--- src/rtl/morse_game_pkg.sv ---
// Shared encodings for the Morse memory game controller: FSM states,
// the blank display symbol and the BCD digit ceiling.
package morse_game_pkg;

    typedef enum logic [2:0] {
        ST_IDLE       = 3'd0,
        ST_RECONFIG   = 3'd1,
        ST_WAIT_START = 3'd2,
        ST_SHOW       = 3'd3,
        ST_ENTRY      = 3'd4,
        ST_DECIDE     = 3'd5,
        ST_GAMEOVER   = 3'd6
    } state_t;

    localparam logic [3:0] BCD_MAX = 4'd9;

    // All-ones pattern of width w; the display treats it as "blank".
    function automatic logic [31:0] blank_sym(input int unsigned w);
        if (w >= 32) return '1;
        return (32'd1 << w) - 32'd1;
    endfunction

endpackage

--- src/rtl/bcd_sat_counter.sv ---
// Multi-digit packed BCD up-counter with ripple carry that sticks at all-9s.
module bcd_sat_counter
    import morse_game_pkg::*;
#(
    parameter int DIGITS = 2
) (
    input  logic                  clk,
    input  logic                  rst,
    input  logic                  clr,
    input  logic                  inc,
    output logic [4*DIGITS-1:0]   value
);

    logic [4*DIGITS-1:0] nxt;
    logic                carry;
    logic                all_nine;

    always_comb begin
        nxt      = value;
        carry    = 1'b1;
        all_nine = 1'b1;
        for (int d = 0; d < DIGITS; d++) begin
            if (value[4*d +: 4] != BCD_MAX) all_nine = 1'b0;
            if (carry) begin
                if (value[4*d +: 4] == BCD_MAX) begin
                    nxt[4*d +: 4] = 4'd0;
                end else begin
                    nxt[4*d +: 4] = value[4*d +: 4] + 4'd1;
                    carry         = 1'b0;
                end
            end
        end
    end

    always_ff @(posedge clk) begin
        if (rst || clr) begin
            value <= '0;
        end else if (inc && !all_nine) begin
            value <= nxt;
        end
    end

endmodule

--- src/rtl/morse_game_ctrl_n.sv ---
// Morse memory game round controller: shows SEQ_LEN symbols, collects the
// user's entries, scores the round and handles game-over / logout.
module morse_game_ctrl_n
    import morse_game_pkg::*;
#(
    parameter int SEQ_LEN      = 2,
    parameter int SYM_W        = 4,
    parameter int SHOW_CYCLES  = 250000000,
    parameter int SCORE_DIGITS = 2
) (
    input  logic                      clk,
    input  logic                      rst,
    input  logic                      logged_in,
    input  logic                      game_start,
    input  logic                      logout,
    input  logic                      timeout,
    input  logic [SYM_W-1:0]          sym_in,
    input  logic                      load,
    input  logic [SYM_W-1:0]          user_input,
    output logic                      reconfig,
    output logic                      enable,
    output logic [SYM_W-1:0]          number,
    output logic                      show_valid,
    output logic [4*SCORE_DIGITS-1:0] score,
    output logic                      correct,
    output logic                      round_done,
    output logic                      logout_ack
);

    localparam int IDX_W = $clog2(SEQ_LEN + 1);
    localparam int BUF_N = 1 << IDX_W;
    localparam int TMR_W = (SHOW_CYCLES > 1) ? $clog2(SHOW_CYCLES) : 1;

    localparam logic [SYM_W-1:0] BLANK     = SYM_W'(blank_sym(SYM_W));
    localparam logic [IDX_W-1:0] LAST_IDX  = IDX_W'(SEQ_LEN - 1);
    localparam logic [TMR_W-1:0] LAST_TICK = TMR_W'(SHOW_CYCLES - 1);

    state_t           state;
    logic [IDX_W-1:0] idx;
    logic [TMR_W-1:0] timer;
    logic             mismatch;
    logic [SYM_W-1:0] seq_buf [BUF_N];

    logic in_game;
    logic start_cfg;
    logic accept_logout;
    logic score_clr;
    logic score_inc;

    assign in_game       = (state == ST_SHOW) || (state == ST_ENTRY) || (state == ST_DECIDE);
    assign accept_logout = (state == ST_GAMEOVER) && logout;
    assign start_cfg     = ((state == ST_IDLE) && logged_in) ||
                           ((state == ST_GAMEOVER) && !logout && game_start);
    // Score clears on the edge entering RECONFIG, and on logout so IDLE shows zero.
    assign score_clr     = start_cfg || accept_logout;
    assign score_inc     = (state == ST_DECIDE) && !timeout && !mismatch;

    bcd_sat_counter #(.DIGITS(SCORE_DIGITS)) u_score (
        .clk   (clk),
        .rst   (rst),
        .clr   (score_clr),
        .inc   (score_inc),
        .value (score)
    );

    // Symbols are captured on the edge that starts their slot, so each one is
    // on the display for exactly SHOW_CYCLES cycles while timer runs 0..max.
    always_ff @(posedge clk) begin
        if (rst) begin
            state      <= ST_IDLE;
            idx        <= '0;
            timer      <= '0;
            mismatch   <= 1'b0;
            for (int i = 0; i < BUF_N; i++) seq_buf[i] <= '0;
            reconfig   <= 1'b0;
            enable     <= 1'b0;
            number     <= '0;
            show_valid <= 1'b0;
            correct    <= 1'b0;
            round_done <= 1'b0;
            logout_ack <= 1'b0;
        end else begin
            reconfig   <= 1'b0;
            round_done <= 1'b0;
            logout_ack <= 1'b0;
            if (timeout && in_game) begin
                state      <= ST_GAMEOVER;
                enable     <= 1'b0;
                number     <= '0;
                show_valid <= 1'b0;
                idx        <= '0;
                timer      <= '0;
                mismatch   <= 1'b0;
            end else begin
                unique case (state)
                    ST_IDLE: begin
                        if (logged_in) begin
                            state    <= ST_RECONFIG;
                            reconfig <= 1'b1;
                            correct  <= 1'b0;
                        end
                    end
                    ST_RECONFIG: state <= ST_WAIT_START;
                    ST_WAIT_START: begin
                        if (game_start) begin
                            state      <= ST_SHOW;
                            enable     <= 1'b1;
                            show_valid <= 1'b1;
                            idx        <= '0;
                            timer      <= '0;
                            number     <= sym_in;
                            seq_buf[0] <= sym_in;
                        end
                    end
                    ST_SHOW: begin
                        if (timer == LAST_TICK) begin
                            timer <= '0;
                            if (idx < LAST_IDX) begin
                                idx                        <= idx + IDX_W'(1);
                                seq_buf[idx + IDX_W'(1)]   <= sym_in;
                                number                     <= sym_in;
                            end else begin
                                idx        <= '0;
                                number     <= BLANK;
                                show_valid <= 1'b0;
                                state      <= ST_ENTRY;
                            end
                        end else begin
                            timer <= timer + TMR_W'(1);
                        end
                    end
                    ST_ENTRY: begin
                        if (load) begin
                            if (user_input != seq_buf[idx]) mismatch <= 1'b1;
                            idx <= idx + IDX_W'(1);
                            if (idx == LAST_IDX) state <= ST_DECIDE;
                        end
                    end
                    ST_DECIDE: begin
                        correct    <= !mismatch;
                        round_done <= 1'b1;
                        mismatch   <= 1'b0;
                        idx        <= '0;
                        timer      <= '0;
                        state      <= ST_SHOW;
                        show_valid <= 1'b1;
                        number     <= sym_in;
                        seq_buf[0] <= sym_in;
                    end
                    ST_GAMEOVER: begin
                        if (logout) begin
                            logout_ack <= 1'b1;
                            correct    <= 1'b0;
                            state      <= ST_IDLE;
                        end else if (game_start) begin
                            reconfig <= 1'b1;
                            correct  <= 1'b0;
                            state    <= ST_RECONFIG;
                        end
                    end
                    default: state <= ST_IDLE;
                endcase
            end
        end
    end

endmodule

--- config.mk ---
export PLATFORM = asap7
export DESIGN_NAME = morse_game_ctrl_n
export DESIGN_NICKNAME = d
export VERILOG_FILES = /design/src/rtl/morse_game_pkg.sv /design/src/rtl/bcd_sat_counter.sv /design/src/rtl/morse_game_ctrl_n.sv
export SDC_FILE = /design/constraint.sdc
export NUM_CORES = 1
export LEC_CHECK = 0
export ABC_AREA = 1
export BUFFER_PORTS_ARGS = -buffer_cell BUFx4_ASAP7_75t_R
export CAP_MARGIN = 20
export CORE_MARGIN = 2
export CORE_UTILIZATION = 65
export CORNER = TC
export DETAILED_ROUTE_END_ITERATION = 16
export GPL_TIMING_DRIVEN = 1
export PLACE_DENSITY_LB_ADDON = 0.05
export SYNTH_ARGS = -nofsm -noshare
export SYNTH_HDL_FRONTEND = slang
export SYNTH_SLANG_ARGS = --single-unit
export TNS_END_PERCENT = 1
--- constraint.sdc ---
# times in ps, capacitances in fF
create_clock -name clk -period 572 [get_ports clk]
set_input_delay 171.6 -clock clk [delete_from_list [all_inputs] [get_ports clk]]
set_output_delay 171.6 -clock clk [all_outputs]
set_load 1 [all_outputs]
--- asap7_excerpts/config.mk ---
# Some lines of asap7/config.mk
# A value set with ?= is a default, which the design's own settings replace.
export DONT_USE_CELLS          = *x1p*_ASAP7* *xp*_ASAP7*
export DONT_USE_CELLS          += SDF* ICG*
export IO_PLACER_H             ?= M4
export IO_PLACER_V             ?= M5
export MIN_ROUTING_LAYER       ?= M2
export MIN_CLK_ROUTING_LAYER   ?= M4
export MAX_ROUTING_LAYER       ?= M7
--- asap7_excerpts/tech.lef ---
# Some lines of asap7/lef/asap7_tech_1x_201209.lef
LAYER M2
  TYPE ROUTING ;
  DIRECTION HORIZONTAL ;
  WIDTH 0.018 ;
  PITCH 0.045 0.036 ;
END M2
LAYER M3
  TYPE ROUTING ;
  DIRECTION VERTICAL ;
  PITCH 0.036 ;
  WIDTH 0.018 ;
END M3
LAYER M4
  TYPE ROUTING ;
  DIRECTION HORIZONTAL ;
  PITCH 0.048 ;
  WIDTH 0.024 ;
END M4
LAYER M5
  TYPE ROUTING ;
  DIRECTION VERTICAL ;
  PITCH 0.048 ;
  WIDTH 0.024 ;
END M5
LAYER M6
  TYPE ROUTING ;
  DIRECTION HORIZONTAL ;
  PITCH 0.064 ;
  WIDTH 0.032 ;
END M6
LAYER M7
  TYPE ROUTING ;
  DIRECTION VERTICAL ;
  PITCH 0.064 ;
  WIDTH 0.032 ;
  TYPE ROUTING ;
  DIRECTION VERTICAL ;
END M7
# Some lines of asap7/lef/asap7sc7p5t_28_R_1x_220121a.lef
SITE asap7sc7p5t
  CLASS CORE ;
  SIZE 0.054 BY 0.270 ;
END asap7sc7p5t
--- asap7_excerpts/setRC.tcl ---
# Some lines of asap7/setRC.tcl
# Resistance in kohm and capacitance in fF, per um of wire. Final timing uses extracted values instead.
set_layer_rc -layer M2 -resistance 4.62311E-02 -capacitance 1.84542E-01
set_layer_rc -layer M3 -resistance 3.63251E-02 -capacitance 1.53955E-01
set_layer_rc -layer M4 -resistance 2.03083E-02 -capacitance 1.89434E-01
set_layer_rc -layer M5 -resistance 1.93005E-02 -capacitance 1.71593E-01
set_layer_rc -layer M6 -resistance 1.18619E-02 -capacitance 1.76146E-01
set_layer_rc -layer M7 -resistance 1.25311E-02 -capacitance 1.47030E-01
set_wire_rc -signal -resistance 3.23151E-02 -capacitance 1.73323E-01
set_wire_rc -clock -resistance 5.13971E-02 -capacitance 1.44549E-01
--- asap7_excerpts/cells.lib ---
/* An excerpt, not the whole library; the values are those that the flow read. Cells: for some kinds
   of gate, the type with the most total area after synthesis (run 1). It also covers part of the
   worst setup path after layout (run 1). Delay tables are given for some arcs of that path, cut to
   the rows and columns near its slews and loads. Of an arc's conditions, only those that set its
   delay on the path are kept. The other tables are samples, cut to their first index points. Units
   and nominal conditions, the same in each file, are given once. Everything else is left out. */
/* asap7/lib/NLDM/asap7sc7p5t_INVBUF_RVT_TT_nldm_220122.lib.gz */
library (asap7sc7p5t_INVBUF_RVT_TT_nldm_211120) {
  delay_model : table_lookup;
  capacitive_load_unit (1,ff);
  leakage_power_unit : "1pW";
  time_unit : "1ps";
  voltage_unit : "1V";
  nom_temperature : 25;
  nom_voltage : 0.7;
  operating_conditions (PVT_0P7V_25C) {
    process : 1;
    temperature : 25;
    voltage : 0.7;
  }
  lu_table_template (delay_template_7x7_x1) {
    variable_1 : input_net_transition;
    variable_2 : total_output_net_capacitance;
  }
  cell (INVx1_ASAP7_75t_R) {
    area : 0.04374;
    leakage_power () {
      value : 51.1588;
    }
    pin (Y) {
      direction : output;
      function : "!A";
      timing () {
        related_pin : "A";
        timing_sense : negative_unate;
        timing_type : combinational;
        cell_fall (delay_template_7x7_x1) {
          index_1 ("80, 160");
          index_2 ("0.72, 1.44, 2.88");
          values ( \
            "17.3575, 23.7179, 33.1966", \
            "22.5185, 31.2389, 44.3655" \
          );
        }
      }
    }
    pin (A) {
      direction : input;
      capacitance : 0.619928;
    }
  }
}
/* asap7/lib/NLDM/asap7sc7p5t_OA_RVT_TT_nldm_211120.lib.gz */
library (asap7sc7p5t_OA_RVT_TT_nldm_211120) {
  lu_table_template (delay_template_7x7_x1) {
    variable_1 : input_net_transition;
    variable_2 : total_output_net_capacitance;
  }
  cell (OAI21x1_ASAP7_75t_R) {
    area : 0.11664;
    pin (Y) {
      direction : output;
      function : "(!A1 * !A2) + (!B)";
      timing () {
        related_pin : "B";
        timing_sense : negative_unate;
        timing_type : combinational;
        when : "(!A1 * A2)";
        cell_fall (delay_template_7x7_x1) {
          index_1 ("40, 80, 160");
          index_2 ("1.44, 2.88");
          values ( \
            "19.4435, 25.0625", \
            "25.3402, 32.9824", \
            "32.9743, 43.1117" \
          );
        }
      }
    }
    pin (A1) {
      direction : input;
      capacitance : 1.1124;
    }
    pin (A2) {
      direction : input;
      capacitance : 0.952497;
    }
    pin (B) {
      direction : input;
      capacitance : 1.25069;
    }
  }
}
/* asap7/lib/NLDM/asap7sc7p5t_SEQ_RVT_TT_nldm_220123.lib */
library (asap7sc7p5t_SEQ_RVT_TT_nldm_220123) {
  lu_table_template (delay_template_7x7) {
    variable_1 : input_net_transition;
    variable_2 : total_output_net_capacitance;
  }
  power_lut_template (passive_power_template_7x1) {
    variable_1 : input_transition_time;
  }
  cell (DFFHQNx1_ASAP7_75t_R) {
    area : 0.2916;
    leakage_power () {
      value : 229.737;
    }
    pin (QN) {
      direction : output;
      function : "IQN";
      timing () {
        related_pin : "CLK";
        timing_sense : non_unate;
        timing_type : rising_edge;
        cell_rise (delay_template_7x7) {
          index_1 ("20, 40");
          index_2 ("2.88, 5.76");
          values ( \
            "64.6866, 77.9935", \
            "70.0953, 83.3979" \
          );
        }
      }
    }
    pin (CLK) {
      direction : input;
      capacitance : 0.474736;
      internal_power () {
        when : "(!D * !QN)";
        fall_power (passive_power_template_7x1) {
          index_1 ("5, 10, 20");
          values ( \
            "0.573837, 0.570405, 0.564506" \
          );
        }
      }
    }
    pin (D) {
      direction : input;
      capacitance : 0.558822;
    }
    ff (IQN,IQNN) {
      clocked_on : "CLK";
      next_state : "!D";
    }
  }
}
/* asap7/lib/NLDM/asap7sc7p5t_SIMPLE_RVT_TT_nldm_211120.lib.gz */
library (asap7sc7p5t_SIMPLE_RVT_TT_nldm_211120) {
  lu_table_template (delay_template_7x7_x1) {
    variable_1 : input_net_transition;
    variable_2 : total_output_net_capacitance;
  }
  power_lut_template (power_template_7x7_x1) {
    variable_1 : input_transition_time;
    variable_2 : total_output_net_capacitance;
  }
  cell (NAND2x1_ASAP7_75t_R) {
    area : 0.08748;
    leakage_power () {
      value : 91.2355;
    }
    pin (Y) {
      direction : output;
      function : "(!A) + (!B)";
      timing () {
        related_pin : "B";
        timing_sense : negative_unate;
        timing_type : combinational;
        cell_rise (delay_template_7x7_x1) {
          index_1 ("20, 40");
          index_2 ("2.88, 5.76");
          values ( \
            "22.6515, 34.1504", \
            "29.8862, 41.8162" \
          );
        }
      }
    }
    pin (A) {
      direction : input;
      capacitance : 0.990183;
    }
    pin (B) {
      direction : input;
      capacitance : 0.990331;
    }
  }
  cell (NOR2x1_ASAP7_75t_R) {
    area : 0.08748;
    leakage_power () {
      value : 82.0628;
    }
    pin (Y) {
      direction : output;
      function : "(!A * !B)";
      timing () {
        related_pin : "B";
        timing_sense : negative_unate;
        timing_type : combinational;
        cell_rise (delay_template_7x7_x1) {
          index_1 ("10, 20");
          index_2 ("2.88, 5.76, 11.52, 23.04");
          values ( \
            "18.3724, 29.6078, 52.0548, 96.8005", \
            "21.623, 32.8967, 55.2697, 99.886" \
          );
        }
      }
      internal_power () {
        related_pin : "B";
        rise_power (power_template_7x7_x1) {
          index_1 ("5, 10");
          index_2 ("0.72, 1.44");
          values ( \
            "0.228081, 0.232551", \
            "0.22085, 0.227728" \
          );
        }
      }
    }
    pin (A) {
      direction : input;
      capacitance : 1.00136;
    }
    pin (B) {
      direction : input;
      capacitance : 1.01718;
    }
  }
  cell (NOR2x2_ASAP7_75t_R) {
    area : 0.1458;
    pin (Y) {
      direction : output;
      function : "(!A * !B)";
      timing () {
        related_pin : "A";
        timing_sense : negative_unate;
        timing_type : combinational;
        cell_rise (delay_template_7x7_x1) {
          index_1 ("40, 80");
          index_2 ("5.76, 11.52, 23.04, 46.08");
          values ( \
            "27.1956, 38.9716, 61.5099, 106.616", \
            "34.2541, 48.2989, 72.3096, 117.356" \
          );
        }
      }
      timing () {
        related_pin : "B";
        timing_sense : negative_unate;
        timing_type : combinational;
        cell_rise (delay_template_7x7_x1) {
          index_1 ("20, 40");
          index_2 ("1.44, 2.88, 5.76");
          values ( \
            "12.4282, 16.01, 21.7877", \
            "15.8227, 20.4957, 27.949" \
          );
        }
      }
    }
    pin (A) {
      direction : input;
      capacitance : 1.93079;
    }
    pin (B) {
      direction : input;
      capacitance : 2.05083;
    }
  }
}
Word-level counts from Yosys, hierarchy flattened
Memories as Yosys holds them, arrays and structs flattened. A register that Yosys moved wholly into a read port is not among the register bits.
Index checks and enable logic that the tools add are counted.
- add/subtract/negate cells: 4
- $lt $le $gt $ge: 1
- equal/unequal tests: 28
- mux-type cells: 66
- bitwise operators: 4
- reductions and logical operators: 35
- operators by type and width (kind ; number):
    case mux 28 bit (3 select lines) ; 1
    2-to-1 mux 28 bit ; 2
    2-to-1 mux 1 bit ; 32
    2-to-1 mux 4 bit ; 8
    adder 28 x 1 -> 28 bit (second input constant) ; 1
    == test 28 bit (second input constant) ; 1
    2-to-1 mux 3 bit ; 9
    case mux 3 bit (7 select lines) ; 1
    2-to-1 mux 2 bit ; 7
    AND reduction 7 bit ; 2
    case mux 4 bit (3 select lines) ; 1
    AND reduction 4 bit ; 3
    == test 3 bit (second input constant) ; 3
    inequality test 3 bit (second input constant) ; 3
    adder 4 x 1 -> 4 bit (second input constant) ; 2
    == test 4 bit (second input constant) ; 2
    logical AND 1 bit ; 8
    inequality test 2 bit (second input constant) ; 4
    inequality test 4 bit (second input constant) ; 2
    case mux 2 bit (4 select lines) ; 1
    == test 3 x 2 -> 1 bit (second input constant) ; 2
    inequality test 2 x 1 -> 1 bit (second input constant) ; 3
    inequality test 3 x 1 -> 1 bit (second input constant) ; 2
    inequality test 3 x 2 -> 1 bit (second input constant) ; 2
    21 further kinds ; 36
- bits in registers: 52
- bits in writable memories: 16
- input port bits: 15
- output and inout bits: 18
- word-level logic and storage cells: 153
- memories: 1
- memory list (name ; depth ; width ; read ports ; clocked after Yosys merged registers in ; wr ports ; RTL line ; text):
    seq_buf ; 4 ; 4 ; 1 ; 1 ; 4 ; morse_game_ctrl_n.sv:42 ; logic [SYM_W-1:0] seq_buf [BUF_N];

Longest topological paths before layout
Gate-level depths: netlist (run 1).
- depth in word-level cells: 10
- depth in mapped cells: 11
- gate-level depth less buffers: 10

By module
Synthesis (run 1) repeated with hierarchy kept, for this count alone.
- cells, all modules: 520
- area total of the unflattened synthesis: 62.519 µm²
- by module, submodules not included (module ; times used ; cells an instance ; area each (µm²) ; sequential area each (µm²)):
    morse_game_ctrl_n ; 1 ; 453 ; 53.246 ; 16.913
    bcd_sat_counter ; 1 ; 67 ; 9.273 ; 2.333

Worst setup path after synthesis (run 1)
OpenSTA, ideal clock, no wires.
- path type: in2reg
- start: input game_start
- end: register timer[9]
- setup time: 19.0 ps
- arrival time: 333.0 ps
- required time: 553.0 ps
- path slack: 220.0 ps
- stages on the path: 6
- path buffers: 1
- path through: AND3x2 > NOR2x2 > INVx2 > BUFx3 > AO21x1 > AND3x4
- word-level cells in the longest chain between the ends: 2
- RTL lines (what ; RTL line ; text):
    start: declaration ; morse_game_ctrl_n.sv:14 ; input logic game_start,
    inequality test 2 bit (no source line) ; -- ;
    AND reduction 2 bit (no source line) ; -- ;
    end signal: assignment ; morse_game_ctrl_n.sv:129 ; timer <= timer + TMR_W'(1);
    end: declaration ; morse_game_ctrl_n.sv:40 ; logic [TMR_W-1:0] timer;
No other way between the ends.
A chain may end at the register's enable or synchronous reset.

Worst setup path in the final report (run 1)
- start: register state[2]
- end: register timer[24]
- word-level cells in the longest chain between the ends: 5
- elaborated cells on any way between the ends: 12
- classes of those cells: eq/ne: 5; mux: 1; reduce/logical: 6
- RTL lines (what ; RTL line ; text):
    start: declaration ; morse_game_ctrl_n.sv:38 ; state_t state;
    start signal: assignment ; morse_game_ctrl_n.sv:70 ; state <= ST_IDLE;
    start signal: assignment ; morse_game_ctrl_n.sv:87 ; state <= ST_GAMEOVER;
    start signal: assignment ; morse_game_ctrl_n.sv:98 ; state <= ST_RECONFIG;
    == test 3 x 2 -> 1 bit or == test 3 bit (tied branches) ; morse_game_ctrl_n.sv:50, morse_game_ctrl_n.sv:95 ;
    logical OR 1 bit (2 in a row) ; morse_game_ctrl_n.sv:50 ; assign in_game = (state == ST_SHOW) || (state == ST_ENTRY) || (state == ST_DECIDE);
    logical AND 1 bit ; morse_game_ctrl_n.sv:86 ; if (timeout && in_game) begin
    OR reduction 2 bit (no source line) ; -- ;
Parallel ways exist; a longest one is shown, timed or not.

Cells and area after synthesis (run 1), for the excerpt's cell types
- cells by type (cell type ; number ; total area (µm²)):
    DFFHQNx1 ; 66 ; 19.246
    NOR2x1 ; 53 ; 4.636
    NAND2x1 ; 50 ; 4.374
    INVx1 ; 83 ; 3.630
    OAI21x1 ; 24 ; 2.799
    NOR2x2 ; 8 ; 1.166
    other types (25) ; 205 ; 22.395
    total ; 489 ; 58.247

Cell delays on the worst setup path of the routed design (run 1)
Loads are pin plus wire capacitance. Wire resistance can move a delay away from a plain table lookup.
- path type: reg2reg
- launch clock arrival: 63.4 ps
- arcs (cell type ; arc ; transitions ; wire delay to the input (ps) ; input transition (ps) ; load capacitance (fF) ; cell delay (ps)):
    DFFHQNx1 ; CLK to QN ; rise to rise ; 0.0 ; 33.5 ; 4.42 ; 75.3
    INVx2 ; A to Y ; rise to fall ; 0.2 ; 51.5 ; 6.26 ; 27.4
    NAND2x1 ; B to Y ; fall to rise ; 0.5 ; 33.0 ; 4.88 ; 35.4
    INVx2 ; A to Y ; rise to fall ; 0.2 ; 55.0 ; 4.65 ; 24.1
    OA21x2 ; A2 to Y ; fall to fall ; 0.4 ; 29.8 ; 2.35 ; 33.4
    NOR2x1 ; B to Y ; fall to rise ; 0.1 ; 15.6 ; 10.49 ; 48.8
    INVx1 ; A to Y ; rise to fall ; 2.5 ; 100.0 ; 2.75 ; 35.0
    NOR2x2 ; A to Y ; fall to rise ; 0.2 ; 40.9 ; 13.28 ; 39.6
    OAI21x1 ; B to Y ; rise to fall ; 6.2 ; 71.5 ; 2.14 ; 27.5
    NOR2x2 ; B to Y ; fall to rise ; 0.2 ; 31.5 ; 0.59 ; 11.9
- arrival time: 432.2 ps
- required time: 623.6 ps
- path slack: 191.5 ps

==> flow_summary_export.csv, run 1 <==
group,metric,value,unit
detailed_routing,drtIter0Drc,90,
pwr,p_per_area,6010,mW/mm^2
worst_setup_path,cp.required,624,ps
worst_setup_path,crit_fanout,12,
final_layout,syn_to_final_growth,10.89,%
floorplanning,io_pins,33,
sta,max_slew_margin,68.73,%
yosys,ys_ff_latch,66,
pwr,seqPwrFrac,41.5,%
sta,finalClockSkew,6.987,ps
worst_setup_path,crit_end,"timer[24]",
worst_setup_path,reg2reg_from,"state[2]",
cts,cts-buffers-inserted,9,
pwr,clock_power_share,24.8,%
detailed_routing,routedWlPerCell,1.720,microns
cts,cts.htree.levels,3,
floorplanning,core-area,86.26,sq um
detailed_routing,drc,0,
global_routing,overflow,0,
worst_setup_path,crit_start,"state[2]",
final_layout,final_cell_mix,"83 x INVx1, 66 x DFFHQNx1, 53 x NOR2x1",
detailed_routing,avgViaCountPerCell,6.636,
pwr,p_leak,0.05755,uW
worst_setup_path,slowest_stage,"DFFHQNx1",
worst_setup_path,r2r.worst_path.cells,9,
placed_design,hpwl,825.4,microns
global_routing,first_global_vias,3742,
yosys,ys_dominant_reg_cell,"DFFHQNx1",
detailed_routing,wirelength,1.030,mm
floorplanning,die_h,13.47,microns
detailed_routing,vias,3975,
worst_setup_path,r2r_end,"timer[24]",
floorplanning,core.rowCount,34,
cts,path_clk_slew,33,ps
final_layout,diodes,0,
min_path,min_path_type,"reg2reg",
sta,fin_crit_sh,66.52,%
pwr,sw_frac_of_total,36.22,%
yosys,yosysSeqAreaShare,33.04,%
worst_setup_path,worstSetupStartpointType,"register",
sta,fin_crit,380.5,ps
global_routing,grt_util_m3,15.46,%
sta,rsz0062_at_grt,"no",
cts,cts_tree,"done",
cts,clkSinkCount,66,
yosys,synth_cells,489,
placed_design,finalWeightedCongestion,0.5657,
yosys,synth_area_leaders,"DFFHQNx1 33%, NOR2x1 8.0%, NAND2x1 7.5%, INVx1 6.2%, OAI21x1 4.8%",
global_routing,use_m4,1.900,%
global_routing,grt_use_m2,14.97,%
global_routing,grt_pass1_wl,1.694,mm
detailed_routing,ant_nets,0,
run_status,status,"completed",
worst_setup_path,critical-path-max-stage-delay,75,ps
pwr,switchingPower,140.6,uW
worst_setup_path,crit_path_cell_trace,"INVx2, NAND2x1, INVx2, OA21x2, NOR2x1, INVx1, NOR2x2, OAI21x1, NOR2x2",
sta,setup_viol,0,
yosys,synth_warnings,1,
cts,cts_resized,0,
cts,clk_latency,66,ps
global_routing,grt_max_degree,13,
yosys,netlist_area,58.25,sq um
pwr,comb_power_share,33.6,%
final_layout,nNetsFinal,541,
cts,cts_hold_buf,0,
cts,clock_tree.root_cell,"BUFx2",
sta,tightest_slew,100.1,ps
flow_run,cap_violations,0,
detailed_routing,first_pass_iters,4,
yosys,synth_top_area_cell,"DFFHQNx1",
sta,hold_violations,0,
sta,max_clock_freq,2628,MHz
global_routing,grt_usage,7.086,%
yosys,synth.top_cell.area_share,33.04,%
yosys,ys_types,31,
worst_setup_path,crit_path_end_kind,"register",
yosys,synth_nets,504,
floorplanning,die-width,13.47,microns
cts,post_cts.repair.setup_buffers,0,
global_routing,grt.busiest_layer,"M3",
final_layout,utilization,74.88,%
placed_design,port_buffers,32,
worst_setup_path,path_class,"reg2reg",
yosys,syn_area_per_cell,0.1191,sq um
floorplanning,die-area,181.3,sq um
pwr,p_int,247.5,uW
worst_setup_path,reg2reg_setup_slack,191,ps
cts,clockBufferDepth,2,
final_layout,layout_commonest_cell,"INVx1",
pwr,ir_drop,1982,uV
sta,maxSlewViolCount,0,
worst_setup_path,cp_data_arrival_time,432,ps
floorplanning,start_util,67.53,%
sta,final.setup.tns,0,ps
yosys,async_flop_share,0,%
final_layout,layout-drive-gt1-share,22.41,%
-- cell type report --
type                            instances  area [sq um]
Clock buffer                           14         1.458
Clock inverter                          2        0.1750
Fill cell                             457         21.67
Inverter                               90         4.039
Multi-Input combinational cell        326         34.34
Sequential cell                        66         19.25
Tap cell                               68         1.983
Timing Repair Buffer                   33         3.353
-- logic make-up after synthesis --
kind of cell	Yosys count	synth area share, %
XOR/XNOR	5	1.377
buffers and inverters	97	8.010
flip-flops	66	33.04
AO/OA/AOI/OAI	101	19.72
AND/OR/NAND/NOR	220	37.85
-- worst max-delay path, delay by kind of cell (launching register included) --
family / cells / cell delay (ps)
simple gates: 4 / 136
buf+inv: 3 / 86
flops: 1 / 75
compound gates: 2 / 61
-- worst min-delay path by stage --
stage / start / end / slack [ps] / depth (start not counted)
global placement: seq_buf[1][2] / seq_buf[1][2] / 53 / 1
finish: mismatch / mismatch / 52 / 1
floorplan: seq_buf[1][1] / seq_buf[1][1] / 50 / 1
detailed placement: seq_buf[1][1] / seq_buf[1][1] / 53 / 1
global route: mismatch / mismatch / 53 / 1
CTS: seq_buf[1][1] / seq_buf[1][1] / 52 / 1
-- layer usage --
layer / wire, microns / part of all wire [%]
M5: 21 / 2.0
M2: 407 / 40
M4: 67 / 6.5
M7: 0 / 0
M6: 0 / 0
M3: 534 / 52
-- cell usage after synthesis, types with 5 or more instances --
master,number
NOR2x2,8
OAI22x1,6
AO22x1,5
NAND2x1,50
NOR3x1,8
NAND3x1,11
AOI21x1,23
OR3x1,16
AND3x1,30
AND3x2,5
AOI211x1,5
INVx2,7
INVx1,83
DFFHQNx1,66
NOR2x1,53
OA21x2,7
OAI21x1,24
AND2x2,25
AO21x1,26
-- power groups by stage --
| stage | Sequential, uW | Combinational [uW] | Clock (uW) |
|---|---|---|---|
| 2_1_floorplan | 164 | 115 | 0 |
| 3_3_place_gp | 168 | 129 | 0 |
| 3_5_place_dp | 168 | 130 | 0 |
| 4_1_cts | 161 | 131 | 96.3 |
| 5_1_grt | 162 | 137 | 102 |
| 6_report | 161 | 131 | 96.3 |
-- registers in the layout, indices dropped and copies added, names as in the netlist, named ones only --
name           flops
round_done         1
correct            1
idx                2
number             4
state              3
show_valid         1
mismatch           1
timer             28
enable             1
seq_buf           12
logout_ack         1
u_score.value      8
reconfig           1
-- through the flow --
step | std cells | setup WS (ps) | cell area, sq um | power, uW | hold slack (ps)
2_1_floorplan | 489 | 220.0 | 58.25 | 278.9 | 49.80
3_3_place_gp | 583 | 158.5 | 62.96 | 296.8 | 52.62
3_5_place_dp | 583 | 153.3 | 62.96 | 298.1 | 53.40
4_1_cts | 599 | 192.3 | 64.59 | 388.7 | 52.32
5_1_grt | 599 | 171.4 | 64.59 | 400.6 | 53.41
6_report | 599 | 191.5 | 64.59 | 388.2 | 51.96
Note: power is estimated with default switching activity, not from simulation.
==> run 2: changes to the inputs <==
--- a/config.mk
+++ b/config.mk
@@ -5,11 +5,11 @@
 export SDC_FILE = /design/constraint.sdc
 export NUM_CORES = 1
 export LEC_CHECK = 0
-export ABC_AREA = 1
+export ABC_AREA = 0
 export BUFFER_PORTS_ARGS = -buffer_cell BUFx4_ASAP7_75t_R
 export CAP_MARGIN = 20
 export CORE_MARGIN = 2
-export CORE_UTILIZATION = 65
+export CORE_UTILIZATION = 54
 export CORNER = TC
 export DETAILED_ROUTE_END_ITERATION = 16
 export GPL_TIMING_DRIVEN = 1
==> constraint.sdc (replaced) <==
# times in ps, capacitances in fF
create_clock -name clk -period 340 [get_ports clk]
set_input_delay 102 -clock clk [delete_from_list [all_inputs] [get_ports clk]]
set_output_delay 102 -clock clk [all_outputs]
set_load 1 [all_outputs]
==> flow_summary_export.csv, run 2 <==
group,metric,value,unit
flow_run,cap_violations,0,
yosys,synth_warnings,1,
min_path,min_path_type,"reg2reg",
global_routing,first_global_vias,3460,
final_layout,layout-drive-gt1-share,40.04,%
sta,maxSlewViolCount,0,
final_layout,final_cell_mix,"66 x DFFHQNx1, 55 x INVx1, 32 x BUFx4",
pwr,clock_power_share,25.5,%
final_layout,regMostFlops,"timer",
placed_design,dpl.cell_count,526,
worst_setup_path,crit_path_end_kind,"register",
final_layout,largest_reg_flops,28,
placed_design,finalWeightedCongestion,0.5655,
yosys,async_flop_share,0,%
global_routing,overflow,0,
sta,setup_viol,0,
detailed_routing,drc,0,
cts,clockBufferDepth,2,
floorplanning,core-area,91.85,sq um
cts,post_cts.repair.setup_buffers,0,
yosys,synth_cells,411,
detailed_routing,avgViaCountPerCell,6.939,
sta,fin_crit_sh,97.63,%
sta,fin_crit,331.9,ps
final_layout,final_cell_count_no_fill,542,
yosys,synth.top_cell.area_share,36.99,%
worst_setup_path,cp.required,406,ps
final_layout,final_cell_area,60.27,sq um
pwr,finalPower,611.5,uW
sta,rsz0062_at_grt,"no",
yosys,yosysSeqAreaShare,36.99,%
cts,clk_latency,67,ps
yosys,ys_ff_latch,66,
placed_design,placed_cell_area,58.67,sq um
detailed_routing,dr_wl_m3,452,microns
pwr,p_int,411.2,uW
pwr,seqPwrFrac,42.5,%
pwr,p_per_area,10140,mW/mm^2
placed_design,hpwl,728.3,microns
pwr,switchingPower,200.2,uW
global_routing,grt_usage,6.264,%
pwr,sw_frac_of_total,32.74,%
detailed_routing,wirelength,975,microns
yosys,synthTopCellsByCount,"66 x DFFHQNx1, 55 x INVx1, 26 x AND3x1, 26 x OA21x2",
detailed_routing,m4WireLength,79,microns
detailed_routing,m2_length,420,microns
global_routing,grt_max_degree,18,
worst_setup_path,crit_fanout,17,
final_layout,syn_to_final_growth,15.83,%
floorplanning,core.rowCount,35,
sta,worst_slack,8.065,ps
cts,cts-buffers-inserted,9,
yosys,ys_types,32,
detailed_routing,vias,3761,
yosys,synth_nets,426,
worst_setup_path,cp_data_arrival_time,398,ps
detailed_routing,routedWlPerCell,1.799,microns
yosys,yosysMostFrequentCell,"DFFHQNx1",
global_routing,grt_pass1_wl,1.608,mm
yosys,syn_area_per_cell,0.1266,sq um
run_status,status,"completed",
cts,cts_tree,"done",
final_layout,layout_commonest_cell,"DFFHQNx1",
detailed_routing,first_pass_iters,3,
floorplanning,start_util,56.65,%
placed_design,pre_cts_ws,7.814,ps
cts,path_clk_slew,38,ps
pwr,p_leak,0.06242,uW
floorplanning,die_h,13.82,microns
final_layout,largest_registers,"timer (28), seq_buf (12), u_score.value (8)",
worst_setup_path,path_class,"reg2reg",
detailed_routing,drtIter0Drc,65,
detailed_routing,ant_nets,0,
floorplanning,die-width,13.82,microns
cts,clkSinkCount,66,
floorplanning,io_pins,33,
pwr,comb_power_share,31.9,%
sta,finalClockSkew,7.981,ps
final_layout,nNetsFinal,482,
yosys,netlist_area,52.04,sq um
sta,final.setup.tns,0,ps
final_layout,diodes,0,
cts,cts.htree.levels,3,
yosys,synth_area_leaders,"DFFHQNx1 37%, OA21x2 5.1%, INVx1 4.6%, AND3x1 4.4%, AND2x2 3.9%",
yosys,synth_top_area_cell,"DFFHQNx1",
yosys,ys_dominant_reg_cell,"DFFHQNx1",
floorplanning,die-area,190.9,sq um
sta,hold_violations,0,
sta,max_slew_margin,74.56,%
sta,tightest_slew,81.41,ps
placed_design,port_buffers,32,
pwr,ir_drop,3165,uV
cts,cts_hold_buf,0,
sta,max_clock_freq,3013,MHz
worst_setup_path,worstSetupStartpointType,"register",
cts,clock_tree.root_cell,"BUFx2",
-- run 2: timing repair --
item | 4_1_cts | 5_1_grt
gates resized for setup | 0 | 1
hold endpoints to repair | 0 | 0
endpoints found under the setup margin | 0 | 4
-- run 2: cells by family after synthesis --
group	count (synthesis)	synth area share, %
compound gates	89	18.86
xor+xnor	19	5.884
buf+inv	71	7.285
flops	66	36.99
simple gates	166	30.99
-- run 2: worst max-delay path: stages (launching register included) --
cell and delay (ps):
DFFHQNx1 63, OR5x1 57, OR4x1 39, OR4x2 58, AO21x1 31, AND2x4 33
OA211x2 47
-- run 2: cell type report --
| cell class | instances | area [sq um] |
|---|---|---|
| sequential | 66 | 19.25 |
| clock inverter | 5 | 0.4228 |
| clock buffer | 11 | 1.166 |
| fill | 510 | 31.58 |
| tap | 70 | 2.041 |
| multi-input combinational | 274 | 29.01 |
| inverter | 55 | 2.406 |
| timing repair buffer | 61 | 5.978 |
-- run 2: power groups by stage --
stage                     Combinational [uW]  Sequential (uW)  Clock (uW)
after global routing                     205              261         166
after floorplan                          153              272           0
after detailed placement                 193              271           0
after global placement                   192              271           0
after CTS                                195              260         158
final                                    195              260         156
-- run 2: stage by stage --
step / utilization [%] / hold slack [ps]
2_1_floorplan: - / 50.06
3_3_place_gp: 63.87 / 52.21
3_5_place_dp: 63.87 / 52.46
4_1_cts: 65.60 / 51.04
5_1_grt: 65.62 / 51.50
6_report: 65.62 / 50.95
-- run 2: path summary, 6_finish.rpt --
check | cells past startpoint | start | slack, ps | to
max | 6 | timer[4] | 8 | timer[16]
min | 1 | seq_buf[0][1] | 51 | seq_buf[0][1]
max reg2reg | 6 | timer[4] | 8 | timer[16]
min reg2reg | 1 | seq_buf[0][1] | 51 | seq_buf[0][1]
-- run 2: per-layer routing --
metal | part of all wire [%] | up-vias | global-route usage [%]
M1 | - | 1545 | -
M2 | 43 | 1995 | 14.84
M3 | 46 | 195 | 11.87
M4 | 8.1 | 26 | 2.102
M5 | 2.2 | 0 | 1.670
M6 | 0 | 0 | 0
M7 | 0 | - | 0
